## config.mk

```make
export PLATFORM = asap7
export DESIGN_NAME = rom_fetch_sched
export DESIGN_NICKNAME = d
export VERILOG_FILES = /design/src/rtl/ctc_pkg.sv /design/src/rtl/word_timer.sv /design/src/rtl/rom_fetch_sched.sv
export SDC_FILE = /design/constraint.sdc
export NUM_CORES = 1
export LEC_CHECK = 0
export ABC_AREA = 1
export BUFFER_PORTS_ARGS = -buffer_cell BUFx2_ASAP7_75t_R
export CAP_MARGIN = 25
export CORE_ASPECT_RATIO = 0.5
export CORE_MARGIN = 1
export CORE_UTILIZATION = 40
export CORNER = WC
export DETAILED_ROUTE_END_ITERATION = 10
export PLACE_DENSITY = 0.66
export SLEW_MARGIN = 0
export SYNTH_ARGS = -nofsm -noshare
export SYNTH_HDL_FRONTEND = slang
export SYNTH_SLANG_ARGS = --single-unit
```

## constraint.sdc

```tcl
# times in ps, capacitances in fF
create_clock -name cph2 -period 592 [get_ports cph2]
set_clock_uncertainty 10 [all_clocks]
set_input_delay 118.4 -clock cph2 [delete_from_list [all_inputs] [get_ports cph2]]
set_output_delay 118.4 -clock cph2 [all_outputs]
set_load 1 [all_outputs]
```

## src/rtl/ctc_pkg.sv

```systemverilog
// Shared timing constants, instruction encodings and fetch-state type for the
// CTC instruction-fetch path.
package ctc_pkg;
  localparam int WORD_BITS = 56;
  localparam int IS_START  = 45;
  localparam int IA_START  = 19;
  localparam int INSN_W    = 10;
  localparam int ADDR_W    = 8;
  localparam int BANK_W    = 3;
  localparam int CNT_W     = $clog2(WORD_BITS);

  localparam logic [INSN_W-1:0] NOP   = 10'b0;
  localparam logic [INSN_W-1:0] CLREG = 10'b11101_010_00;

  typedef enum logic [2:0] {
    UNLOCKED,
    WAIT_IA,
    REQ,
    WAIT_ACK,
    SKIP,
    READY,
    SHIFT
  } fetch_state_t;

  function automatic logic [CNT_W-1:0] bit_at(input int t);
    return CNT_W'(t);
  endfunction
endpackage

```

## src/rtl/word_timer.sv

```systemverilog
// Word-cycle bit counter: aligns to the CTC sync pulse, declares lock on a
// second correctly-timed sync rise and flags any later loss of alignment.
module word_timer
  import ctc_pkg::*;
(
  input  logic             cph2,
  input  logic             rst,
  input  logic             sync,
  output logic [CNT_W-1:0] bit_cnt,
  output logic             locked,
  output logic             sync_err,
  output logic             realign
);
  logic [CNT_W-1:0] bit_cnt_reg, bit_cnt_next;
  logic             sync_d_reg;
  logic             aligned_reg;
  logic             locked_reg;
  logic             rise;
  logic             at_is;

  always_comb begin
    rise     = sync & ~sync_d_reg;
    at_is    = (bit_cnt_reg == bit_at(IS_START));
    sync_err = locked_reg && ((at_is && !sync) || (rise && !at_is));
    // A rise seen while only provisionally aligned at the right bit confirms lock
    // instead of realigning.
    realign  = rise && !locked_reg && !(aligned_reg && at_is);
    if (realign)
      bit_cnt_next = bit_at(IS_START + 1);
    else if (bit_cnt_reg == bit_at(WORD_BITS - 1))
      bit_cnt_next = '0;
    else
      bit_cnt_next = bit_cnt_reg + 1'b1;
  end

  always_ff @(posedge cph2) begin
    if (rst) begin
      bit_cnt_reg <= '0;
      sync_d_reg  <= 1'b0;
      aligned_reg <= 1'b0;
      locked_reg  <= 1'b0;
    end else begin
      bit_cnt_reg <= bit_cnt_next;
      sync_d_reg  <= sync;
      if (sync_err) begin
        locked_reg  <= 1'b0;
        aligned_reg <= 1'b0;
      end else if (realign) begin
        aligned_reg <= 1'b1;
      end else if (rise && at_is && aligned_reg) begin
        locked_reg <= 1'b1;
      end
    end
  end

  assign bit_cnt = bit_cnt_reg;
  assign locked  = locked_reg;
endmodule

```

## src/rtl/rom_fetch_sched.sv

```systemverilog
// Instruction-fetch scheduler: captures the serial ROM address, fetches the
// instruction over req/ack and shifts it out on `is` during the instruction field.
module rom_fetch_sched
  import ctc_pkg::*;
(
  input  logic                     cph2,
  input  logic                     rst,
  input  logic                     sync,
  input  logic                     ia,
  input  logic                     hold,
  input  logic                     bank_we,
  input  logic [BANK_W-1:0]        bank_sel,
  output logic                     rom_req,
  output logic [BANK_W+ADDR_W-1:0] rom_addr,
  input  logic                     rom_ack,
  input  logic [INSN_W-1:0]        rom_data,
  output logic                     is,
  output logic                     locked,
  output logic [ADDR_W-1:0]        cur_addr,
  output logic                     fetch_err
);
  logic [CNT_W-1:0]  bit_cnt;
  logic              sync_err;
  logic              realign;

  fetch_state_t      state_reg, state_next;
  logic [ADDR_W-1:0] addr_sr_reg, addr_sr_next;
  logic [INSN_W-1:0] insn_reg, insn_next;
  logic [INSN_W-1:0] shift_reg, shift_next;
  logic              is_reg, is_next;
  logic [ADDR_W-1:0] cur_addr_reg, cur_addr_next;
  logic              fetch_err_reg, fetch_err_next;
  logic [BANK_W-1:0] bank_reg, bank_next;
  logic [BANK_W-1:0] bank_pend_reg, bank_pend_next;
  logic              in_ia_win;
  logic              load_slot;
  logic              load_en;
  logic [INSN_W-1:0] load_src;

  word_timer u_timer (
    .cph2     (cph2),
    .rst      (rst),
    .sync     (sync),
    .bit_cnt  (bit_cnt),
    .locked   (locked),
    .sync_err (sync_err),
    .realign  (realign)
  );

  assign in_ia_win = (bit_cnt >= bit_at(IA_START)) && (bit_cnt < bit_at(IA_START + ADDR_W));
  // The shifter is loaded one bit early so `is` is registered and valid for the whole first bit.
  assign load_slot = (bit_cnt == bit_at(IS_START - 1));

  always_comb begin
    state_next     = state_reg;
    addr_sr_next   = addr_sr_reg;
    insn_next      = insn_reg;
    shift_next     = shift_reg;
    is_next        = 1'b0;
    cur_addr_next  = cur_addr_reg;
    fetch_err_next = fetch_err_reg;
    bank_pend_next = bank_we ? bank_sel : bank_pend_reg;
    bank_next      = (bit_cnt == '0) ? bank_pend_reg : bank_reg;
    load_en        = 1'b0;
    load_src       = NOP;
    case (state_reg)
      UNLOCKED: state_next = UNLOCKED;
      WAIT_IA: begin
        if (in_ia_win)
          addr_sr_next = {ia, addr_sr_reg[ADDR_W-1:1]};
        else if (bit_cnt == bit_at(IA_START + ADDR_W))
          state_next = hold ? SKIP : REQ;
      end
      REQ: state_next = WAIT_ACK;
      WAIT_ACK: begin
        if (load_slot) begin
          load_en  = 1'b1;
          load_src = rom_ack ? rom_data : NOP;
          if (!rom_ack)
            fetch_err_next = 1'b1;
        end else if (rom_ack) begin
          insn_next  = rom_data;
          state_next = READY;
        end
      end
      SKIP: begin
        insn_next = NOP;
        if (load_slot)
          load_en = 1'b1;
        else
          state_next = READY;
      end
      READY: begin
        if (load_slot) begin
          load_en  = 1'b1;
          load_src = insn_reg;
        end
      end
      SHIFT: begin
        is_next    = shift_reg[1];
        shift_next = shift_reg >> 1;
        if (bit_cnt == bit_at(IS_START + INSN_W - 1)) begin
          is_next    = 1'b0;
          state_next = WAIT_IA;
        end
      end
      default: state_next = UNLOCKED;
    endcase

    if (load_en) begin
      insn_next     = load_src;
      shift_next    = load_src;
      is_next       = load_src[0];
      cur_addr_next = addr_sr_reg;
      state_next    = SHIFT;
    end

    if (sync_err) begin
      state_next     = UNLOCKED;
      fetch_err_next = 1'b1;
      is_next        = 1'b0;
    end else if (realign) begin
      state_next = WAIT_IA;
      is_next    = 1'b0;
    end
  end

  always_ff @(posedge cph2) begin
    if (rst) begin
      state_reg     <= UNLOCKED;
      addr_sr_reg   <= '0;
      insn_reg      <= NOP;
      shift_reg     <= '0;
      is_reg        <= 1'b0;
      cur_addr_reg  <= '0;
      fetch_err_reg <= 1'b0;
      bank_reg      <= '0;
      bank_pend_reg <= '0;
    end else begin
      state_reg     <= state_next;
      addr_sr_reg   <= addr_sr_next;
      insn_reg      <= insn_next;
      shift_reg     <= shift_next;
      is_reg        <= is_next;
      cur_addr_reg  <= cur_addr_next;
      fetch_err_reg <= fetch_err_next;
      bank_reg      <= bank_next;
      bank_pend_reg <= bank_pend_next;
    end
  end

  // Address is only shifted before the request and bank only changes at bit 0,
  // so rom_addr is stable for the whole request.
  assign rom_req   = (state_reg == REQ) || (state_reg == WAIT_ACK);
  assign rom_addr  = {bank_reg, addr_sr_reg};
  assign is        = is_reg;
  assign cur_addr  = cur_addr_reg;
  assign fetch_err = fetch_err_reg;
endmodule

```

---- After elaboration in Yosys (flattened, before gate mapping) ----
Index checks and enable logic that the tools add are counted.
storage, ports and cells
  bits of input ports ..................... 20
  word-level logic and storage cells ...... 108
  bits in registers ....................... 56
operators by class
  equality and inequality tests ........... 26
  add/sub/neg operators ................... 1
  order comparisons ....................... 2
  bitwise logic cells ..................... 3
  mux-type cells .......................... 31
  reduce and logical (&&, ||, !) cells .... 30
operators with widths
  kind                 number
  $mux 10              8
  $pmux 10 s2          2
  $eq 6x6->1 const B   4
  $mux 3               8
  $ne 4x4->1 const B   6
  $ne 3x3->1 const B   7
  $pmux 3 s6           1
  $reduce_and 7->1     2
  $mux 6               2
  $mux 1               10
  $eq 3x3->1 const B   3
  $logic_and 1x1->1    9
  $reduce_or 3->1      3
  $add 6x1->6 const B  1
  $eq 3x2->1 const B   2
  $eq 6x5->1 const B   1
  $ge 6x5->1 const B   1
  $logic_not 6->1      1
  $lt 6x5->1 const B   1
  $reduce_and 3->1     2
  $reduce_bool 2->1    3
  $logic_not 1->1      4
  $reduce_and 2->1     2
  $eq 3x1->1 const B   1
  other kinds (7)      9

---- Logic depth before layout (Yosys ltp) ----
Gate-level depths: netlist of run 1.
  depth in word-level cells ............... 7
  gate-level depth with buffers ........... 10
  depth with buffers taken out ............ 10

---- Modules after synthesis ----
From an unflattened synthesis of run 1, not the netlist that was laid out.
unflattened totals
  cell total of the unflattened synthesis .. 377
  area, all modules ....................... 46.364 um2
by module, submodules not included
  module           area each (um2)  sequential area each (um2)  times used  cells an instance
  rom_fetch_sched  38.797           13.414                      1           318
  word_timer       7.567            2.624                       1           59

---- Worst setup path after synthesis of run 1 ----
OpenSTA, ideal clock, no wires.
  path type ............................... flip-flop to flip-flop
  from .................................... reg state_reg[0]
  to ...................................... reg shift_reg[9]
  slack ................................... 164.7 ps
  library setup time ...................... 29.2 ps
  cell stages (with the launch flop) ...... 11
  data required time ...................... 552.8 ps
  data arrival time ....................... 388.2 ps
  path buffers ............................ 0
  clock period less this slack ............ 427.3 ps
  path through ............................ DFFHQNx1 INVx4 NAND2x2 OAI21x1 INVx2 NOR2x2 INVx4 NAND2x2 INVx1 AO21x1 NOR2x2
on the way
  word-level cells in the longest chain between the ends .. 4
  elaborated cells between the ends (all ways) .. 9
  classes of those cells .................. eq/ne: 4; mux: 3; reduce/logical: 2
RTL lines
  element                                       RTL line                text
  start: declaration                            rom_fetch_sched.sv:26   fetch_state_t state_reg, state_next;
  start signal: assignment                      rom_fetch_sched.sv:140  state_reg <= state_next;
  $eq 3x2->1 or $eq 3x3->1 (tied branches)      rom_fetch_sched.sv:66   case (state_reg)
  $reduce_or 3->1 (no source line)              n/a
  $mux 1                                        n/a
  $mux 10 or $reduce_bool 2->1 (tied branches)  n/a
  end signal: assignment                        rom_fetch_sched.sv:143  shift_reg <= shift_next;
  end: declaration                              rom_fetch_sched.sv:29   logic [INSN_W-1:0] shift_reg, shift_next;
Parallel ways exist; a longest one is shown, timed or not.
A chain may end at the register's enable or synchronous reset.

---- Final worst setup path of run 1 ----
Same ends and word-level chain as after synthesis.

==> results.yml, run 1 <==
floorplanning:
  pin_count: 43
  coreArea_sq_um: 118
  dieWidth_um: 17.7
  start_util: 0.416
  rows: 28
  fp.dieH_um: 9.84
  die_area_sq_um: 174
timing:
  finalHoldViolCount: 0
  period_share: 0.832
  slew_headroom: 0.320
  rsz0062_at_grt: "no"
  setup_viol: 0
  fin_crit_ps: 493
  tightest_slew_ps: 218
  setup-tns-final_ps: 0
  clock.fmax_mhz: 2030
  finalMaxSlewViolations: 0
cts:
  cts_tree: "built"
  clock-root-buffer: "BUFx4"
  cts.clk_slew.worst_paths_ps: 49
  cts_resized: 0
  numCtsBuffers: 5
  htree_levels: 2
  cts_buffer_depth: 2
  clock_sinks: 55
  clock_latency_ps: 88
  post-cts-setup-buffers: 0
  cts-hold-fix-buffers: 0
worst_setup_path:
  critPathKind: "register to register"
  critPathBufInv: 4
  worst_ep_arrival_time_ps: 552
  cpLargestDelayFamily: "simple AND/OR/NAND/NOR gates"
  critPathMaxFanout: 17
  worstSetupStartpointType: "register"
  critPathCaptureType: "register"
  cp_slowest_cell: "DFFHQNx1"
  critical_path_required_ps: 651
  critical_path.max_stage_delay_ps: 125
  crit_chain: "INVx4 -> NAND2x2 -> OAI21x1 -> INVx2 -> NOR2x2 -> INVx4 -> NAND2x2 -> INVx1 -> AO21x1 -> NOR2x2"
power_and_ir_drop:
  ir_drop_mv: 0.956
  static-leakage-power_nw: 647
  pwr-share-clk: 0.291
  switching_share: 0.291
  p_per_area_nw_per_um2: 3090
  p_switching_mw: 0.0477
  pwr-share-comb: 0.149
  power.internal_mw: 0.116
  seq_power_share: 0.560
finish:
  area_growth_pct: 8.26
  fill_cells: 621
  nets: 448
  final_area_sq_um: 53.2
  multi_input_area_sq_um: 27.6
  regArea_sq_um: 16.0
  largest_register_ffs: 10
  drive_above_1_share: 0.324
  diodes: 0
route:
  via_per_inst: 6.57
  routed_wl_um: 830
  ant_nets: 0
  wire_per_inst_um: 1.71
  dr.pass1.iters: 2
  vias: 3186
  drtIter0Drc: 60
  drcViolationCount: 0
global_routing:
  grt_max_degree: 30
  grt_pass1_wl_um: 1390
  overflow: 0
  grt_pass1_vias: 2997
  grt_usage: 0.0617
placed_design:
  place_congestion: 0.528
  dpl-instance-area_sq_um: 52.1
  io_buffers: 42
  dp_hpwl_um: 619
synthesis:
  netlist_top_cells_area: "DFFHQNx1 (33%), AOI21x1 (12%), NAND3x1 (7.5%)"
  yosysWarnings: 1
  synthDistinctLibCells: 28
  synth_nets: 417
  syn_avg_cell_area_sq_um: 0.124
  seq_area_frac_synth: 0.327
  synth_top_cell_by_area: "DFFHQNx1"
  synth_cells: 397
  syn_area_sq_um: 49.1
  synth_seq_cells: 55
  synth_top_area_share: 0.327
worst_hold_path:
  hp-class: "primary input to register"
run:
  maxCapViolCount: 0
run_status:
  status: "finished clean"
-- power by group through the flow --
stage	Sequential [mW]	Combinational [mW]	Clock [mW]
after floorplan	0.0955	0.0213	0
after global placement	0.0958	0.0246	0
after detailed placement	0.0958	0.0246	0
after CTS	0.0920	0.0247	0.0489
after global routing	0.0922	0.0259	0.0511
final	0.0920	0.0244	0.0477
-- synthesized netlist by cell type (all sizes together) --
| cell type | count |
|---|---|
| AND4 | 2 |
| BUF | 25 |
| OR3 | 2 |
| NOR2 | 19 |
| INV | 68 |
| OA211 | 6 |
| AOI21 | 50 |
| NOR3 | 2 |
| XOR2 | 1 |
| NAND3 | 24 |
| NAND2 | 46 |
| OAI21 | 22 |
| OR2 | 1 |
| AND3 | 2 |
| OA21 | 27 |
| AO21 | 9 |
| DFFHQN | 55 |
| AND2 | 27 |
| AOI22 | 9 |
-- per-stage QoR --
stage               cells  power, mW  setup WS (ps)  hold WS [ps]  utilization
finish                485      0.164           99.5          48.7        0.451
global route          485      0.169           77.0          44.0        0.451
CTS                   485      0.166           96.9          46.1        0.451
detailed placement    477      0.120            104          69.7        0.442
global placement      477      0.120            110          69.1        0.442
floorplan             397      0.117            165          66.5            -
-- final cells by class --
| cell class | count | share of cell area |
|---|---|---|
| inverters | 68 | 0.0598 |
| well taps | 56 | 0.0307 |
| flip-flops and latches | 55 | 0.302 |
| repair buffers | 49 | 0.0680 |
| clock inverters | 2 | 0.00823 |
| clock buffers | 6 | 0.0118 |
| multi-input cells | 249 | 0.520 |
-- kinds of logic after synthesis --
kind of cell    synth area share
flops                      0.327
compound gates             0.284
xor+xnor                 0.00327
simple gates               0.275
buf+inv                    0.111
-- worst paths after layout --
kind,slack (ps),end,cells after the start,start
max,99,shift_reg[9],10,state_reg[0]
min,49,u_timer.sync_d_reg,2,sync
max reg2reg,99,shift_reg[9],10,state_reg[0]
min reg2reg,69,u_timer.aligned_reg,1,u_timer.aligned_reg
-- routing by layer --
layer,global-route usage,routed length (um),vias up
M7,0,0,-
M6,0,0,0
M5,0.0195,28,0
M4,0.0192,54,32
M3,0.109,361,116
M2,0.154,384,1708
M1,-,-,1330
-- placed cells by master (no fill, tap or decap), types with 3 or more instances in the layout --
master and count:
AND2x2 27, AO21x1 9, AOI21x1 50, AOI22x1 9, BUFx2 46, BUFx3 3
BUFx4 5, DFFHQNx1 55, INVx1 58, INVx2 8, NAND2x1 42, NAND2x2 4
NAND3x1 23, NOR2x1 14, NOR2x2 5, OA211x2 6, OA21x2 27, OAI21x1 22
No activity file was read; power rests on OpenSTA's default activity.
==> run 2, diff against run 1 <==
==> constraint.sdc (replaced) <==
# times in ps, capacitances in fF
create_clock -name cph2 -period 490 [get_ports cph2]
set_clock_uncertainty 10 [all_clocks]
set_input_delay 98 -clock cph2 [delete_from_list [all_inputs] [get_ports cph2]]
set_output_delay 98 -clock cph2 [all_outputs]
set_load 1 [all_outputs]
==> run 2 against run 1 <==
Compared with the run above: cell area up 1.6%; sequential share of layout area down 0.47 points; hold slack worse by 21 ps; first-iteration DRC count up 32%; sequential cell count unchanged; register-to-register slack worse by 67 ps; critical path type unchanged; largest cell class unchanged.
==> results.yml, run 2 (synthesis gave the netlist of run 1 again) <==
worst_setup_path:
  critPathKind: "register to register"
  critPathCaptureType: "register"
  worstReg2RegStart: "u_timer.bit_cnt[5]"
  critPathBufInv: 2
  rr_worst_depth: 8
  crit_top_cell: "NAND2x1"
  ff2ff_setup_slack_ps: 33
  cp_slowest_cell: "DFFHQNx1"
  critPathMaxFanout: 13
  worstSetupStartpointType: "register"
  critical_path.max_stage_delay_ps: 121
  worst_ep_arrival_time_ps: 511
  cpLargestDelayFamily: "simple AND/OR/NAND/NOR gates"
  crit_chain: "INVx2 -> NAND2x1 -> NOR3x1 -> BUFx2 -> NAND3x1 -> NAND2x1 -> OAI21x1 -> AOI21x1"
  r2r_end: "insn_reg[0]"
  critical_path_required_ps: 544
timing:
  setup-tns-final_ps: 0
  finalHoldViolCount: 0
  setup_viol: 0
  clock.fmax_mhz: 2190
  period_share: 0.933
  whs_ps: 27.9
  fin_crit_ps: 457
  slew_headroom: 0.354
  rsz0062_at_grt: "no"
  tightest_slew_ps: 207
  finalMaxSlewViolations: 0
placed_design:
  dp_hpwl_um: 625
  io_buffers: 42
  place_congestion: 0.546
floorplanning:
  start_util: 0.416
  fp.dieH_um: 9.84
  pin_count: 43
  coreArea_sq_um: 118
  dieWidth_um: 17.7
  die_area_sq_um: 174
  rows: 28
cts:
  post-cts-setup-buffers: 0
  numCtsBuffers: 5
  clock_latency_ps: 88
  clock_sinks: 55
  clock-root-buffer: "BUFx4"
  htree_levels: 2
  cts.clk_slew.worst_paths_ps: 50
  cts_buffer_depth: 2
  cts_resized: 0
  cts_tree: "built"
  cts-hold-fix-buffers: 0
global_routing:
  grt_usage: 0.0604
  grt_pass1_vias: 2954
  overflow: 0
  grt_pass1_wl_um: 1370
  grt_max_degree: 30
finish:
  drive_above_1_share: 0.341
  area_growth_pct: 9.98
  fill_cells: 607
  nets: 459
  final_util: 0.458
  diodes: 0
  largest_register_ffs: 10
  layout_common_cells: "INVx1 (58), BUFx2 (56), DFFHQNx1 (55), AOI21x1 (50), NAND2x1 (42)"
  layout_commonest_cell: "INVx1"
  multi_input_area_sq_um: 27.6
  regArea_sq_um: 16.0
power_and_ir_drop:
  ir_drop_mv: 1.30
  p_switching_mw: 0.0568
  switching_share: 0.287
  pwr-share-comb: 0.156
  static-leakage-power_nw: 667
  seq_power_share: 0.558
  p_per_area_nw_per_um2: 3660
  pwr-share-clk: 0.285
  power.internal_mw: 0.140
worst_hold_path:
  hold_start: "sync"
  hold_path_end: "u_timer.sync_d_reg"
  hold_depth: 2
  hp-class: "primary input to register"
route:
  via_per_inst: 6.37
  wire_per_inst_um: 1.64
  drtIter0Drc: 79
  dr.pass1.iters: 2
  vias: 3159
  ant_nets: 0
  routed_wl_um: 814
  drcViolationCount: 0
run:
  maxCapViolCount: 0
run_status:
  status: "finished clean"
==> run 2: power by group through the flow <==
stage	clock network, mW	registers [mW]	logic, mW
floorplan	0	0.115	0.0256
global placement	0	0.115	0.0311
detailed placement	0	0.115	0.0311
CTS	0.0579	0.110	0.0312
global route	0.0607	0.111	0.0328
finish	0.0565	0.110	0.0309
==> run 2: worst reg2reg max path, delay by kind of cell, from the launching register on <==
family | cells | stage delay [ps]
AOI/OAI and AO/OA | 2 | 40
buffers and inverters | 2 | 123
DFF | 1 | 121
and+or+nand+nor | 4 | 140
==> run 2: layout make-up <==
cell class	count	share of cell area
Multi-Input combinational cell	249	0.512
Sequential cell	55	0.297
Timing Repair Buffer	60	0.0826
Inverter	68	0.0589
Tap cell	56	0.0302
Clock buffer	6	0.0116
Clock inverter	2	0.00810
==> run 2: stage by stage <==
step | power (mW) | setup slack [ps] | instance area (sq um) | instances
after floorplan | 0.141 | 62.7 | 49.1 | 397
after global placement | 0.146 | 48.5 | 52.9 | 488
after detailed placement | 0.146 | 44.1 | 52.9 | 488
after CTS | 0.200 | 34.3 | 54.0 | 496
after global routing | 0.204 | 13.4 | 54.0 | 496
final | 0.198 | 32.7 | 54.0 | 496
==> run 2: how the worst max path moves through the flow <==
stage / end / from / cells past startpoint
after floorplan: shift_reg[9] / state_reg[0] / 10
after global placement: insn_reg[0] / u_timer.bit_cnt[5] / 8
after detailed placement: shift_reg[3] / u_timer.bit_cnt[5] / 8
after CTS: insn_reg[0] / u_timer.bit_cnt[5] / 8
after global routing: insn_reg[0] / u_timer.bit_cnt[5] / 8
final: insn_reg[0] / u_timer.bit_cnt[5] / 8
==> run 2: per-layer routing <==
layer / global-route usage / routed length [um] / up-vias
M6: 0 / 0 / 0
M1: - / - / 1352
M2: 0.156 / 391 / 1664
M3: 0.104 / 349 / 112
M4: 0.0199 / 47 / 31
M5: 0.0164 / 25 / 0
M7: 0 / 0 / -
==> run 3, diff against run 2 <==
--- a/config.mk
+++ b/config.mk
@@ -12,6 +12,7 @@
 export CORE_MARGIN = 1
 export CORE_UTILIZATION = 40
 export CORNER = WC
+export CTS_BUF_LIST = BUFx16f_ASAP7_75t_R
 export DETAILED_ROUTE_END_ITERATION = 10
 export PLACE_DENSITY = 0.66
 export SLEW_MARGIN = 0
==> run 3 against run 2 <==
Compared with the run above: hold slack better by 38 ps; final cell count unchanged; sequential cell count stayed put; clock power up 77%; cell area increased by 1.9%; non-clock buffer count unchanged; die area did not move; critical path depth unchanged; clock-buffer cell count decreased by 1; register-to-register slack gained 7 ps; critical endpoint unchanged; sequential power barely moved.
==> results.yml, run 3 (synthesis gave the netlist of run 1 again) <==
worst_setup_path:
  critPathMaxFanout: 13
  cp_slowest_cell: "DFFHQNx1"
  crit_chain: "INVx2 -> NAND2x1 -> NOR3x1 -> BUFx2 -> NAND3x1 -> NAND2x1 -> OAI21x1 -> AOI21x1"
  worstReg2RegStart: "u_timer.bit_cnt[5]"
  critPathCaptureType: "register"
  crit_top_cell: "NAND2x1"
  worst_ep_arrival_time_ps: 471
  critical_path.max_stage_delay_ps: 111
  critical_path_required_ps: 511
  worstSetupStartpointType: "register"
  critPathKind: "register to register"
  ff2ff_setup_slack_ps: 40
  rr_worst_depth: 8
  r2r_end: "insn_reg[0]"
finish:
  layout_common_cells: "INVx1 (58), BUFx2 (56), DFFHQNx1 (55), AOI21x1 (50), NAND2x1 (42)"
  drive_above_1_share: 0.341
  nets: 459
  regArea_sq_um: 16.0
  multi_input_area_sq_um: 27.6
  largest_register_ffs: 10
  fill_cells: 594
  layout_commonest_cell: "INVx1"
  area_growth_pct: 12.1
  diodes: 0
timing:
  finalHoldViolCount: 0
  fin_crit_ps: 450
  setup-tns-final_ps: 0
  rsz0062_at_grt: "no"
  tightest_slew_ps: 205
  period_share: 0.919
  setup_viol: 0
  clock.fmax_mhz: 2220
  finalMaxSlewViolations: 0
  slew_headroom: 0.359
  fin_ws_ps: 39.8
cts:
  cts.clk_slew.worst_paths_ps: 21
  cts_tree: "built"
  htree_levels: 2
  cts_buffer_depth: 2
  numCtsBuffers: 5
  cts-hold-fix-buffers: 0
  clock_latency_ps: 59
  clock_sinks: 55
  clock-root-buffer: "BUFx16f"
  post-cts-setup-buffers: 0
  cts_resized: 0
route:
  dr_wl_m4_um: 49
  dr.pass1.iters: 4
  wl_m2_um: 388
  vias: 3117
  wire_per_inst_um: 1.64
  wl_m3_um: 346
  drtIter0Drc: 79
  ant_nets: 0
  routed_wl_um: 812
  via_per_inst: 6.28
  drcViolationCount: 0
global_routing:
  busiest_layer: "M2"
  grt_usage: 0.0608
  grt_pass1_vias: 2960
  overflow: 0
  grt_max_degree: 30
  grt_pass1_wl_um: 1370
  m4_usage: 0.0206
  use_m3: 0.104
  use_m2: 0.155
placed_design:
  pre_cts_slack_ps: 44.1
  io_buffers: 42
  place_congestion: 0.546
  dp_hpwl_um: 625
floorplanning:
  pin_count: 43
  start_util: 0.416
  coreArea_sq_um: 118
  die_area_sq_um: 174
  rows: 28
  fp.dieH_um: 9.84
  dieWidth_um: 17.7
worst_hold_path:
  hold_depth: 2
  hp-class: "primary input to register"
  hold_start: "sync"
  hold_path_end: "u_timer.sync_d_reg"
power_and_ir_drop:
  p_per_area_nw_per_um2: 4420
  p_total_mw: 0.243
  ir_drop_mv: 1.83
  static-leakage-power_nw: 693
run:
  maxCapViolCount: 0
run_status:
  status: "finished clean"
[run 3: per-layer routing]
metal,vias to the layer above,part of all wire
M7,-,0
M3,114,0.43
M6,0,0
M2,1619,0.48
M5,0,0.034
M4,32,0.060
M1,1352,-
[run 3: area by class of cell]
class | instances | area share
clock buffer | 5 | 0.0291
inverter | 68 | 0.0577
clock inverter | 3 | 0.00901
timing repair buffer | 60 | 0.0811
tap | 56 | 0.0297
multi-input combinational | 249 | 0.502
sequential | 55 | 0.291
[run 3: power breakdown]
| part | internal (mW) | switching (mW) |
|---|---|---|
| Combinational | 0.0126 | 0.0178 |
| Clock | 0.0581 | 0.0421 |
| Sequential | 0.109 | 0.00251 |
[run 3: worst max-delay path: cells and delay by family, from the launching register on]
kind	cells	cell delay (ps)
buf+inv	2	122
simple gates	4	137
compound gates	2	40
flops	1	111
[run 3: through the flow]
stage	area, sq um	util	instances	hold WS, ps
4_1_cts	55.0	0.467	496	66.2
5_1_grt	55.0	0.467	496	67.1
2_1_floorplan	49.1	-	397	66.5
3_5_place_dp	52.9	0.449	488	70.3
6_report	55.0	0.467	496	65.5
3_3_place_gp	52.9	0.449	488	69.4
[run 3: how the worst max path moves through the flow]
stage | from | slack, ps | endpoint
final | u_timer.bit_cnt[5] | 40 | insn_reg[0]
after global routing | u_timer.bit_cnt[5] | 19 | insn_reg[0]
after CTS | u_timer.bit_cnt[5] | 40 | shift_reg[3]
after detailed placement | u_timer.bit_cnt[5] | 44 | shift_reg[3]
after global placement | u_timer.bit_cnt[5] | 49 | insn_reg[0]
after floorplan | state_reg[0] | 63 | shift_reg[9]
